[src/rtl/pipeline_pkg.sv]
// Shared types and constants for the five-stage pipeline
// hazard controller slice.
package pipeline_pkg;

  typedef enum logic {
    HZ_IDLE,
    HZ_MUL_BUSY
  } hz_state_e;

  localparam logic [5:0] OP_RTYPE = 6'b000000;
  localparam logic [5:0] OP_MUL   = 6'b011100;
  localparam logic [5:0] OP_BNE   = 6'b000101;
  localparam logic [5:0] OP_J     = 6'b000010;

  localparam logic [4:0] REG_ZERO = 5'd0;

endpackage

[src/rtl/mul_sequencer.sv]
// Tracks a multi-cycle mul occupying EX: IDLE/BUSY FSM
// with a countdown of remaining frozen cycles.
module mul_sequencer
  import pipeline_pkg::*;
#(
  parameter int MUL_LATENCY = 3
) (
  input  logic Clk,
  input  logic Reset,
  input  logic start,
  output logic MulBusy
);

  localparam logic [3:0] LOAD = 4'(MUL_LATENCY - 1);

  hz_state_e  state, state_nx;
  logic [3:0] count, count_nx;

  always_ff @(posedge Clk) begin
    if (Reset) begin
      state <= HZ_IDLE;
      count <= '0;
    end else begin
      state <= state_nx;
      count <= count_nx;
    end
  end

  always_comb begin
    state_nx = state;
    count_nx = count;
    unique case (state)
      HZ_IDLE: begin
        if (start && MUL_LATENCY > 1) begin
          state_nx = HZ_MUL_BUSY;
          count_nx = LOAD;
        end
      end
      HZ_MUL_BUSY: begin
        count_nx = count - 4'd1;
        if (count == 4'd1) begin
          state_nx = HZ_IDLE;
        end
      end
      default: begin
        state_nx = HZ_IDLE;
        count_nx = '0;
      end
    endcase
  end

  // Reset must read as not-busy in the same cycle it is raised.
  assign MulBusy = (state == HZ_MUL_BUSY) && !Reset;

endmodule

[src/rtl/pipeline_hazard_controller.sv]
// Load-use / branch-operand hazard detection, redirect squash
// and mul freeze control for the five-stage pipeline.
module pipeline_hazard_controller
  import pipeline_pkg::*;
#(
  parameter int MUL_LATENCY = 3
) (
  input  logic        Clk,
  input  logic        Reset,
  input  logic [4:0]  ID_Rs,
  input  logic [4:0]  ID_Rt,
  input  logic        ID_UsesRs,
  input  logic        ID_UsesRt,
  input  logic        ID_IsMul,
  input  logic        ID_Branch,
  input  logic        ID_BranchTaken,
  input  logic        ID_Jump,
  input  logic        EX_RegWrite,
  input  logic        EX_MemRead,
  input  logic [4:0]  EX_WriteReg,
  input  logic        MEM_MemRead,
  input  logic [4:0]  MEM_WriteReg,
  output logic        PCWrite,
  output logic        IFID_Write,
  output logic        IFID_Flush,
  output logic        IDEX_Write,
  output logic        IDEX_Bubble,
  output logic        EXMEM_Bubble,
  output logic        MulBusy,
  output logic [31:0] StallCycles
);

  logic ex_nz, mem_nz;
  logic rs_ex, rt_ex, rs_mem, rt_mem;
  logic load_use, branch_haz, stall;
  logic redirect, mul_start;

  assign ex_nz  = EX_WriteReg != REG_ZERO;
  assign mem_nz = MEM_WriteReg != REG_ZERO;

  assign rs_ex  = ex_nz && (ID_Rs == EX_WriteReg);
  assign rt_ex  = ex_nz && (ID_Rt == EX_WriteReg);
  assign rs_mem = mem_nz && (ID_Rs == MEM_WriteReg);
  assign rt_mem = mem_nz && (ID_Rt == MEM_WriteReg);

  assign load_use = EX_MemRead &&
    ((ID_UsesRs && rs_ex) || (ID_UsesRt && rt_ex));

  // bne compares in ID, so both operands matter whatever the flags say.
  assign branch_haz = ID_Branch &&
    ((EX_RegWrite && (rs_ex || rt_ex)) ||
     (MEM_MemRead && (rs_mem || rt_mem)));

  assign stall     = load_use || branch_haz;
  assign redirect  = ID_Jump || (ID_Branch && ID_BranchTaken);
  assign mul_start = ID_IsMul && !stall;

  mul_sequencer #(
    .MUL_LATENCY(MUL_LATENCY)
  ) u_mul_seq (
    .Clk    (Clk),
    .Reset  (Reset),
    .start  (mul_start),
    .MulBusy(MulBusy)
  );

  always_comb begin
    PCWrite      = 1'b1;
    IFID_Write   = 1'b1;
    IFID_Flush   = 1'b0;
    IDEX_Write   = 1'b1;
    IDEX_Bubble  = 1'b0;
    EXMEM_Bubble = 1'b0;
    priority case (1'b1)
      Reset: begin
        PCWrite      = 1'b0;
        IFID_Write   = 1'b0;
        IFID_Flush   = 1'b1;
        IDEX_Write   = 1'b0;
        IDEX_Bubble  = 1'b1;
        EXMEM_Bubble = 1'b1;
      end
      MulBusy: begin
        PCWrite      = 1'b0;
        IFID_Write   = 1'b0;
        IDEX_Write   = 1'b0;
        EXMEM_Bubble = 1'b1;
      end
      stall: begin
        PCWrite     = 1'b0;
        IFID_Write  = 1'b0;
        IDEX_Bubble = 1'b1;
      end
      redirect: begin
        IFID_Flush = 1'b1;
      end
      default: ;
    endcase
  end

  always_ff @(posedge Clk) begin
    if (Reset) begin
      StallCycles <= '0;
    end else if (!PCWrite && StallCycles != 32'hFFFF_FFFF) begin
      StallCycles <= StallCycles + 32'd1;
    end
  end

endmodule

[config.mk]
export PLATFORM = ihp-sg13g2
export DESIGN_NAME = pipeline_hazard_controller
export DESIGN_NICKNAME = d
export VERILOG_FILES = /design/src/rtl/pipeline_pkg.sv /design/src/rtl/mul_sequencer.sv /design/src/rtl/pipeline_hazard_controller.sv
export SDC_FILE = /design/constraint.sdc
export NUM_CORES = 1
export LEC_CHECK = 0
export BUFFER_PORTS_ARGS = -buffer_cell sg13g2_buf_4
export CORE_MARGIN = 25
export CORE_UTILIZATION = 56
export CTS_BUF_LIST = sg13g2_buf_8
export CTS_CLUSTER_DIAMETER = 200
export DETAILED_ROUTE_END_ITERATION = 10
export GPL_TIMING_DRIVEN = 0
export PLACE_DENSITY = 0.81
export SLEW_MARGIN = 30
export SYNTH_ARGS = -nofsm -noshare
export SYNTH_HDL_FRONTEND = slang
export SYNTH_SLANG_ARGS = --single-unit
[constraint.sdc]
create_clock -name Clk -period 2.2 [get_ports Clk]
set_clock_uncertainty 0.2 [all_clocks]
set_input_delay 0.11 -clock Clk [delete_from_list [all_inputs] [get_ports Clk]]
set_output_delay 0.11 -clock Clk [all_outputs]
set_load 0.02 [all_outputs]
==> summary.txt, run 1 <==
Run status
  • Run status: finished, final reports clean

Finish
  • Nets: 476
  • Post-Layout Cell Count: 446
  • Layout cell share with drive strength beyond 1: 20.85%
  • Area Growth Syn to Fin: 35.18%
  • ANT cells: 0

Timing
  • Max-Slew Margin vs Limit: 83.08%
  • Unrepaired setup endpoints after global routing: no
  • Tmin final: 1953 ps
  • Worst-margin pin slew: 424.3 ps
  • Final Slew Violations: 0
  • Fin crit share: 88.79%
  • Hold violation count in the final report: 0
  • Max-fanout violation count: 0
  • Peak Freq: 0.5120 GHz
  • Final setup viols: 0
  • TNS Setup: 0 ps

Clock network
  • CTS root buffer: buf_8
  • Cts bufs inserted: 9
  • Clk Latency, worst-skew pair: 170 ps
  • Post-cts gate resize count: 0
  • Setup Fix Bufs, Post-CTS: 0
  • # hold bufs at CTS: 1
  • TritonCTS Sinks: 37
  • Max clock buf depth: 2
  • CTS H-tree lvls: 3
  • CTS tree: done
  • Clock slew at reported path FFs: 30 ps

Detailed routing
  • Vias post-DR: 2608
  • Metal3 wire length: 4.431 mm
  • Metal2 WL: 6.118 mm
  • Residual DRC: 0
  • Metal4 Wirelength: 483 um
  • Final WL: 11.03 mm
  • Antenna-violating nets left: 0
  • WL/cell: 24.74 um
  • Highest routed layer: Metal4
  • Drt first pass iters: 4
  • Vias/cell: 5.848
  • Drt first-iter violations: 211

Logic synthesis
  • Mapped cell area: 4574 um^2
  • Cells after Synth: 314
  • Unique masters post-synth: 31
  • Share of the synthesized area in the top cell type: 39.63%
  • Main synth FF type: dfrbpq_1
  • Synth cell count leaders: dfrbpq_1 (37), nand3_1 (34), inv_1 (31), nor2_1 (26), a21o_1 (22)
  • Largest area contributor in the netlist: dfrbpq_1
  • Count leader, synth: dfrbpq_1
  • Post-synthesis compound-gate area fraction: 16.42%
  • Mux share of post-synthesis cell area: 3.967%
  • Largest family of logic cells by synthesized area: simple AND/OR/NAND/NOR gates
  • Sequential-to-total area share from yosys stat: 39.63%
  • Post-synthesis simple-gate area fraction: 27.57%
  • Largest cells by area after synthesis: dfrbpq_1 (40%), nand3_1 (6.7%), a21o_1 (6.1%)
  • #FFs+latches synth: 37
  • Xor and xnor area share after synthesis: 5.712%
  • Warnings, synthesis: 1
  • Synth Area per Inst: 14.57 um^2

Setup path
  • Worst Path Required: 1890 ps
  • Setup CP Type: in2out
  • CP Capture Type: output pin
  • Worst Path Max Fanout: 8
  • CP startpoint kind: input pin
  • CP Data Arrival Time: 1640 ps

Floorplanning
  • Well Taps: 0
  • # IOs: 70
  • Die H: 140.4 um
  • Die Width: 140.4 um
  • DIE AREA: 19710 um^2
  • Site Rows: 23
  • CORE AREA: 7804 um^2
  • Starting density of the core: 58.61%

Global routing
  • GRT overflow: 0
  • Initial antenna violation count: 0
  • Tot GR Track Use: 7.915%
  • Largest net degree at the start of global routing: 9
  • Vias in the first global route: 2616
  • First-pass GRT wire length: 17.45 mm

Placed design
  • HPWL Detailed: 8.940 mm
  • Inst Count DP: 433
  • Placer congestion estimate: 0.5076
  • Buffers on Ports: 69

Power
  • Power per cell area: 258.1 nW/um^2
  • P_leak: 142.1 nW
  • Peak VDD IR: 3.008 mV

Flow run
  • # Max-Cap Violations: 0

Worst hold path
  • Min-Delay Path Class: in2reg
## report_power, final
| part | switching [mW] | total, mW | internal, mW |
|---|---|---|---|
| sequential | 0.00543 | 0.932 | 0.926 |
| combinational | 0.101 | 0.182 | 0.0805 |
| clock | 0.179 | 0.483 | 0.304 |
## worst max-delay path, cell delays in order
cell           delay [ps]
dlygate4sd3_1         360
buf_4                  80
or2_1                 130
a221oi_1              100
o21ai_1                70
buf_2                  90
buf_1                 150
buf_1                 120
buf_1                 170
inv_1                  80
buf_1                  80
buf_4                 100
## cell usage in the layout (no fill, tap or decap), types with 2 or more instances in the layout
cell / synthesis / final
a21o_1: 22 / 22
a21oi_1: 21 / 21
a21oi_2: 7 / 7
a221oi_1: 7 / 7
a22oi_1: 3 / 3
and2_1: 2 / 2
and3_1: 3 / 3
buf_1: 11 / 25
buf_2: 4 / 4
buf_4: 1 / 70
buf_8: 0 / 9
dfrbpq_1: 37 / 37
inv_1: 31 / 34
mux2_1: 10 / 10
nand2_1: 10 / 10
nand2b_1: 2 / 2
nand3_1: 34 / 34
nand4_1: 12 / 12
nor2_1: 26 / 26
nor2b_1: 15 / 15
nor3_1: 14 / 14
nor4_1: 7 / 7
o21ai_1: 5 / 5
or2_1: 4 / 4
or4_1: 2 / 2
tiehi: 1 / 37
xor2_1: 18 / 18
## cell families (layout without fill, tap and decap cells)
group	Yosys count	after routing
buf+inv	47	143
simple gates	136	136
compound gates	65	65
xor+xnor	18	18
other cells	1	37
mux	10	10
flops	37	37
## state kept, by name, summed over array words and instances (netlist names)
register and cells:
u_mul_seq.count 4, u_mul_seq.state 1, StallCycles 32
## final cells by class
type	count	area [um^2]
fillers	347	1620
multi-input cells	229	2455
plain buffers	16	130.6
inverters	31	168.7
repair buffers	84	1119
tie cells	37	268.5
clock inverters	3	16.33
clock buffers	9	212.3
flip-flops and latches	37	1813
## through the flow
stage / cell area [um^2] / utilization, % / setup WS (ps) / power [mW] / hold slack, ps
final: 6183 / 79.24 / 246.7 / 1.596 / 67.96
after global routing: 6183 / 79.24 / 89.68 / 1.660 / 74.00
after CTS: 6183 / 79.24 / 235.3 / 1.605 / 53.21
after detailed placement: 5939 / 76.10 / 221.3 / 1.116 / 132.1
after global placement: 5837 / 74.80 / 356.3 / 1.102 / 124.5
after floorplan: 4835 / - / 575.0 / 1.029 / 99.14
## routing by layer
| metal | vias up | track usage (%) |
|---|---|---|
| Metal1 | 1361 | - |
| Metal5 | - | 0 |
| Metal3 | 85 | 11.53 |
| Metal4 | 0 | 0.04708 |
| Metal2 | 1162 | 21.23 |
## path summary, 6_finish.rpt
check	startpoint	slack [ps]	cells after the start	endpoint
max	Reset	250	12	PCWrite
min	ID_IsMul	70	5	u_mul_seq.count[1]
max reg2reg	StallCycles[24]	260	6	StallCycles[26]
min reg2reg	u_mul_seq.count[3]	140	2	u_mul_seq.count[3]
Power figures use the tool's default switching activity.
==> run 2, diff against run 1 <==
--- a/config.mk
+++ b/config.mk
@@ -5,14 +5,15 @@
 export SDC_FILE = /design/constraint.sdc
 export NUM_CORES = 1
 export LEC_CHECK = 0
+export ABC_AREA = 1
 export BUFFER_PORTS_ARGS = -buffer_cell sg13g2_buf_4
 export CORE_MARGIN = 25
-export CORE_UTILIZATION = 56
+export CORE_UTILIZATION = 55
 export CTS_BUF_LIST = sg13g2_buf_8
 export CTS_CLUSTER_DIAMETER = 200
 export DETAILED_ROUTE_END_ITERATION = 10
 export GPL_TIMING_DRIVEN = 0
-export PLACE_DENSITY = 0.81
+export PLACE_DENSITY = 0.8
 export SLEW_MARGIN = 30
 export SYNTH_ARGS = -nofsm -noshare
 export SYNTH_HDL_FRONTEND = slang
==> run 2 against run 1 <==
  * The flow now finishes with violations (setup timing)
  * Critical path depth rose by 9
  * Routed wire length rose by 75%
  * Non-clock buffer count rose by 74
  * Via count rose by 39%
  * Synthesized area fell by 4.4%
  * Hold slack improved by 19 ps
  * Core utilization rose by 14 points
  * Count of clock-buffer cells in the layout did not move
  * Synthesized cell count rose by 4.8%
  * Global-route usage rose by 4.1 points
  * Cell area rose by 16%
  * Critical path type is now reg2reg
  * Largest cell class unchanged
==> summary.txt, run 2 <==
Worst hold path
  • Hold path startpoint: ID_IsMul
  • Worst hold path cell count: 5
  • Min-Delay Path Class: in2reg
  • Hold Path End: u_mul_seq.count[1]

Global routing
  • Vias in the first global route: 3396
  • GRT overflow: 0
  • Routing usage on Metal2: 31.29%
  • Initial antenna violation count: 0
  • Layer with the highest usage: Metal2
  • First-pass GRT wire length: 25.47 mm
  • Tot GR Track Use: 12.01%
  • Largest net degree at the start of global routing: 9
  • Metal4 global-route usage: 3.732%
  • Metal3 Use GR: 15.31%

Floorplanning
  • Well Taps: 0
  • CORE AREA: 7679 um^2
  • Die Width: 139.2 um
  • DIE AREA: 19370 um^2
  • # IOs: 70
  • Starting density of the core: 56.95%
  • Site Rows: 23
  • Die H: 139.2 um

Power
  • Power per cell area: 246.1 nW/um^2
  • Internal: 1.362 mW
  • PnR Total Power: 1.758 mW
  • Switching Share: 22.54%
  • P_leak: 110.6 nW
  • Peak VDD IR: 2.830 mV
  • Clock share of power: 30.9%
  • Flop pwr share: 54.1%
  • Combinational power share: 15.0%
  • Switch Pwr: 0.3963 mW

Setup path
  • Critical R2R Launch: StallCycles[3]
  • Worst Path Max Fanout: 8
  • R2R Setup Slk: -760 ps
  • Crit-path max cell delay: 210 ps
  • CP startpoint kind: flip-flop
  • Slowest library cell on the worst path: nand4_1
  • Crit path max-delay family: simple AND/OR/NAND/NOR gates
  • Setup CP Type: reg2reg
  • CP Cell Sequence: inv_2 -> nor3_2 -> buf_1 -> nand4_1 -> nor3_2 -> nand4_1 -> buf_2 -> nor3_2 -> nand4_1 -> nor3_2 -> nand4_1 -> buf_2 -> nor3_2 -> nand4_1 -> buf_2 -> buf_8 -> buf_16 -> buf_16 -> nand3_1 -> nand2_1 -> nor2_1
  • Worst R2R Path Depth: 21
  • CP Data Arrival Time: 2810 ps
  • CP Capture Type: flip-flop
  • Worst r2r dst: StallCycles[17]
  • CP bufs+invs: 8
  • Worst Path Required: 2050 ps

Timing
  • Final Slew Violations: 0
  • Hold slack: 87.36 ps
  • Worst-margin pin slew: 363.5 ps
  • Fin crit share: 134.7%
  • TNS Setup: -21810 ps
  • Max-fanout violation count: 0
  • Final setup viols: 32
  • Unrepaired setup endpoints after global routing: yes
  • Setup ws final: -763.1 ps
  • Max-Slew Margin vs Limit: 85.50%
  • Hold violation count in the final report: 0
  • Peak Freq: 0.3375 GHz
  • Tmin final: 2963 ps

Run status
  • Run status: complete, but fails checks
  • Violated checks: setup timing

Placed design
  • HPWL Detailed: 8.545 mm
  • Placer congestion estimate: 0.5557
  • Inst Count DP: 447
  • Buffers on Ports: 69

Clock network
  • Max clock buf depth: 2
  • Clk Latency, worst-skew pair: 180 ps
  • CTS H-tree lvls: 3
  • Clock slew at reported path FFs: 40 ps
  • CTS root buffer: buf_8
  • Cts bufs inserted: 9
  • CTS tree: done
  • TritonCTS Sinks: 37

Logic synthesis
  • #FFs+latches synth: 37
  • Warnings, synthesis: 1
  • Main synth FF type: dfrbpq_1
  • Sequential-to-total area share from yosys stat: 41.45%
  • Mapped cell area: 4373 um^2
  • Largest cells by area after synthesis: dfrbpq_1 (41%), nand2_1 (11%), xnor2_1 (7.6%)
  • Cells after Synth: 329
  • Unique masters post-synth: 24
  • Synth cell count leaders: nand2_1 (65), inv_1 (40), dfrbpq_1 (37), a21oi_1 (35), nand3_1 (30)
  • Count leader, synth: nand2_1
  • Share of the synthesized area in the top cell type: 41.45%
  • Largest area contributor in the netlist: dfrbpq_1
  • Synth Area per Inst: 13.29 um^2

Finish
  • Commonest non-fill, non-tap cells in the layout: buf_1 (83), buf_4 (69), inv_1 (44)
  • Post-Layout Cell Count: 543
  • Nets: 569
  • ANT cells: 0
  • Area Growth Syn to Fin: 63.40%
  • Reg with most FFs: StallCycles
  • Most common cell after layout, fill and taps aside: buf_1
  • Max reg flops: 32
  • Layout cell share with drive strength beyond 1: 30.57%
  • Filler Cells Inserted: 183
  • Top Registers: StallCycles: 32 flops, u_mul_seq.count: 4 flops, u_mul_seq.state: 1 flops

Detailed routing
  • Vias/cell: 6.661
  • Vias post-DR: 3617
  • Final WL: 19.32 mm
  • Residual DRC: 0
  • Antenna-violating nets left: 0
  • Drt first pass iters: 5
  • WL/cell: 35.58 um
  • Drt first-iter violations: 586

Flow run
  • # Max-Cap Violations: 0
run 2: cell types whose count changed after synthesis, moves of 9 or more:
cell and delta:
inv_1 +9, xnor2_1 +23, nand2_1 +55, a21o_1 -21
a21oi_1 +14, mux2_1 -10, xor2_1 -12
run 2: through the flow:
| step | util, % | instance area (um^2) | worst slack, ps |
|---|---|---|---|
| after floorplan | - | 4641 | -176.8 |
| after global placement | 73.49 | 5643 | -567.3 |
| after detailed placement | 74.72 | 5737 | -973.7 |
| after CTS | 90.93 | 6982 | -402.0 |
| after global routing | 93.05 | 7145 | -884.0 |
| final | 93.05 | 7145 | -763.1 |
run 2: what timing repair did:
action                                  CTS  global route
resized for setup                        53            40
hold endpoints to repair                  2             0
setup buffers                           117            22
endpoints found under the setup margin   32            32
hold buffers                              1             0
pin swaps                                32            26
run 2: routing by layer:
layer | part of all wire [%] | wire [um]
Metal5 | 0.56 | 109
Metal4 | 19 | 3693
Metal3 | 37 | 7098
Metal2 | 44 | 8420
run 2: final cells by class:
type | instances | area [um^2] | share of cell area, %
buffer | 12 | 197.8 | 2.768
clock buffer | 9 | 212.3 | 2.971
clock inverter | 7 | 38.10 | 0.5333
inverter | 41 | 234.1 | 3.276
multi-input combinational | 238 | 2442 | 34.18
sequential | 37 | 1820 | 25.47
tie | 37 | 268.5 | 3.758
timing repair buffer | 162 | 1932 | 27.04
run 2: cells by family (layout without fill, tap and decap cells):
logic type | Yosys count | count (layout) | synth area share (%)
compound gates | 45 | 45 | 9.419
xor+xnor | 29 | 29 | 9.627
buf+inv | 53 | 231 | 7.635
flops | 37 | 37 | 41.45
other cells | 1 | 37 | 0.1660
simple gates | 164 | 164 | 31.70
run 2: worst min-delay path, cell delays in order:
cell,delay [ps]
buf_4,60
nand3_1,40
nand2_1,80
nor2_1,90
nor3_1,50
run 2: power groups by stage:
| stage | logic [mW] | clock network, mW | registers (mW) |
|---|---|---|---|
| 2_1_floorplan | 0.0933 | 0 | 0.962 |
| 3_3_place_gp | 0.183 | 0 | 0.958 |
| 3_5_place_dp | 0.194 | 0 | 0.958 |
| 4_1_cts | 0.222 | 0.514 | 0.949 |
| 5_1_grt | 0.277 | 0.559 | 0.953 |
| 6_report | 0.263 | 0.543 | 0.952 |
run 2: worst max path at each step:
stage / start / to / depth (start not counted)
floorplan: StallCycles[1] / StallCycles[28] / 16
global placement: StallCycles[1] / StallCycles[28] / 16
detailed placement: StallCycles[1] / StallCycles[27] / 18
CTS: StallCycles[0] / StallCycles[13] / 18
global route: StallCycles[3] / StallCycles[3] / 21
finish: StallCycles[3] / StallCycles[17] / 21
==> run 3, diff against run 2 <==
==> constraint.sdc (replaced) <==
create_clock -name Clk -period 3.3 [get_ports Clk]
set_clock_uncertainty 0.2 [all_clocks]
set_input_delay 0.165 -clock Clk [delete_from_list [all_inputs] [get_ports Clk]]
set_output_delay 0.165 -clock Clk [all_outputs]
set_load 0.02 [all_outputs]
==> run 3 against run 2 <==
  * The run now ends clean
  * Cell count is 14% lower
  * Total power is 38% lower
  * Hold slack got worse by 47 ps
  * Register-to-register slack gained 950 ps
  * Core utilization down 15 points
  * Via count down 31%
  * Non-clock buffer count decreased by 74
  * First-iteration DRC count fell by 64%
  * Die area unchanged
  * Critical path type unchanged
  * Critical endpoint is now StallCycles[26]
  * Largest cell class unchanged
  * Largest power group unchanged
==> summary.txt, run 3 (synthesis results as in run 2) <==
Setup path
  • CP Capture Type: flip-flop
  • CP startpoint kind: flip-flop
  • Crit path launch: StallCycles[1]
  • Worst Path Required: 3140 ps
  • CP Data Arrival Time: 2950 ps
  • Critical R2R Launch: StallCycles[1]
  • Setup CP Type: reg2reg
  • Worst Path Max Fanout: 8

Clock network
  • CTS root buffer: buf_8
  • Clock slew at reported path FFs: 30 ps
  • CTS tree: done
  • Max clock buf depth: 2
  • TritonCTS Sinks: 37
  • Clk Latency, worst-skew pair: 170 ps
  • # hold bufs at CTS: 0
  • Cts bufs inserted: 9
  • CTS H-tree lvls: 3

Global routing
  • Tot GR Track Use: 7.386%
  • Initial antenna violation count: 0
  • GRT overflow: 0
  • First-pass GRT wire length: 16.17 mm
  • Largest net degree at the start of global routing: 9
  • Vias in the first global route: 2494

Floorplanning
  • Starting density of the core: 56.95%
  • # IOs: 70
  • DIE AREA: 19370 um^2
  • Site Rows: 23
  • Well Taps: 0
  • Die H: 139.2 um
  • CORE AREA: 7679 um^2
  • Die Width: 139.2 um

Timing
  • Max-fanout violation count: 0
  • Tmin final: 3116 ps
  • Fin crit share: 94.44%
  • Final setup viols: 0
  • Peak Freq: 0.3209 GHz
  • Max-Slew Margin vs Limit: 89.28%
  • Hold violation count in the final report: 0
  • Final Slew Violations: 0
  • Worst-margin pin slew: 268.9 ps

Finish
  • ANT cells: 0
  • Post-Layout Cell Count: 465
  • Most common cell after layout, fill and taps aside: buf_4
  • Commonest non-fill, non-tap cells in the layout: buf_4 (69), nand2_1 (65), inv_1 (43)
  • Layout cell share with drive strength beyond 1: 20.00%
  • Nets: 495
  • Area Growth Syn to Fin: 37.39%
  • Max reg flops: 32
  • Reg with most FFs: StallCycles
  • Top Registers: StallCycles: 32 flops, u_mul_seq.count: 4 flops, u_mul_seq.state: 1 flops

Detailed routing
  • Vias/cell: 5.381
  • Drt first-iter violations: 211
  • Vias post-DR: 2502
  • WL/cell: 22.26 um
  • Drt first pass iters: 4
  • Final WL: 10.35 mm
  • Antenna-violating nets left: 0
  • Residual DRC: 0

Worst hold path
  • Min-Delay Path Class: in2reg
  • Hold path startpoint: Reset

Placed design
  • Buffers on Ports: 69
  • HPWL Detailed: 8.297 mm
  • Placer congestion estimate: 0.5565
  • Inst Count DP: 447

Power
  • Peak VDD IR: 2.391 mV
  • Power per cell area: 181.8 nW/um^2
  • P_leak: 140.3 nW
  • PnR Total Power: 1.092 mW

Run status
  • Run status: finished, final reports clean

Flow run
  • # Max-Cap Violations: 0
## run 3: changes by cell type in the layout (fill, tap and decap cells not counted), moves of 9 or more
| cell | previous run | this run |
|---|---|---|
| a21oi_1 | 20 | 35 |
| nand2_2 | 25 | 2 |
| nor2_2 | 9 | 0 |
| buf_1 | 83 | 24 |
| nor2_1 | 15 | 24 |
| nand2_1 | 42 | 65 |
| a21oi_2 | 15 | 0 |
## run 3: final timing paths
kind	to	slack, ps	cells past startpoint
max	StallCycles[26]	180	19
min	StallCycles[7]	40	3
max reg2reg	StallCycles[26]	180	19
min reg2reg	StallCycles[2]	120	2
## run 3: layout make-up
class                   count  area (um^2)
multi-input cells         238         2219
tie cells                  37        268.5
fillers                   363         1671
inverters                  41        225.0
clock buffers               9        212.3
repair buffers             88         1145
flip-flops and latches     37         1813
plain buffers              12        108.9
clock inverters             3        16.33
## run 3: through the flow
stage | cell area, um^2 | hold slack (ps) | worst slack, ps | util, % | TNS, ps
after floorplan | 4634 | 95.45 | 875.5 | - | 0
after global placement | 5636 | 106.4 | 495.5 | 73.39 | 0
after detailed placement | 5730 | 111.4 | 49.17 | 74.62 | 0
after CTS | 5958 | 41.79 | 30.27 | 77.60 | 0
after global routing | 6007 | 47.71 | -37.76 | 78.24 | -61.08
final | 6007 | 40.23 | 183.6 | 78.24 | 0
## run 3: metal layers
| layer | global-route usage, % | wire (um) | up-vias |
|---|---|---|---|
| Metal5 | 0 | 0 | - |
| Metal4 | 0.2817 | 531 | 0 |
| Metal3 | 11.82 | 4648 | 70 |
| Metal2 | 18.19 | 5174 | 1104 |
| Metal1 | - | - | 1328 |
## run 3: what timing repair did
action	in CTS	in global routing
endpoints found under the setup margin	0	11
setup buffers	0	6
resized for setup	0	2
endpoints found under the hold margin	0	0
## run 3: worst max-delay path, stage by stage, from the launching register on
cell and delay [ps]:
dfrbpq_1 220, nand2_2 80, nor3_2 120, nand4_1 220, nor3_2 200, nand4_1 150
buf_2 110, nor3_2 90, nand4_1 160, nor3_2 170, nand4_1 230, nor3_2 150
nand4_1 110, buf_2 150, nand2_2 70, buf_2 140, buf_8 100, buf_2 140
nand2_1 70, a21oi_1 90
## run 3: power by group
part	total [mW]	switching, mW	internal [mW]
Clock	0.329	0.127	0.203
Combinational	0.131	0.0696	0.0608
Sequential	0.632	0.00798	0.624
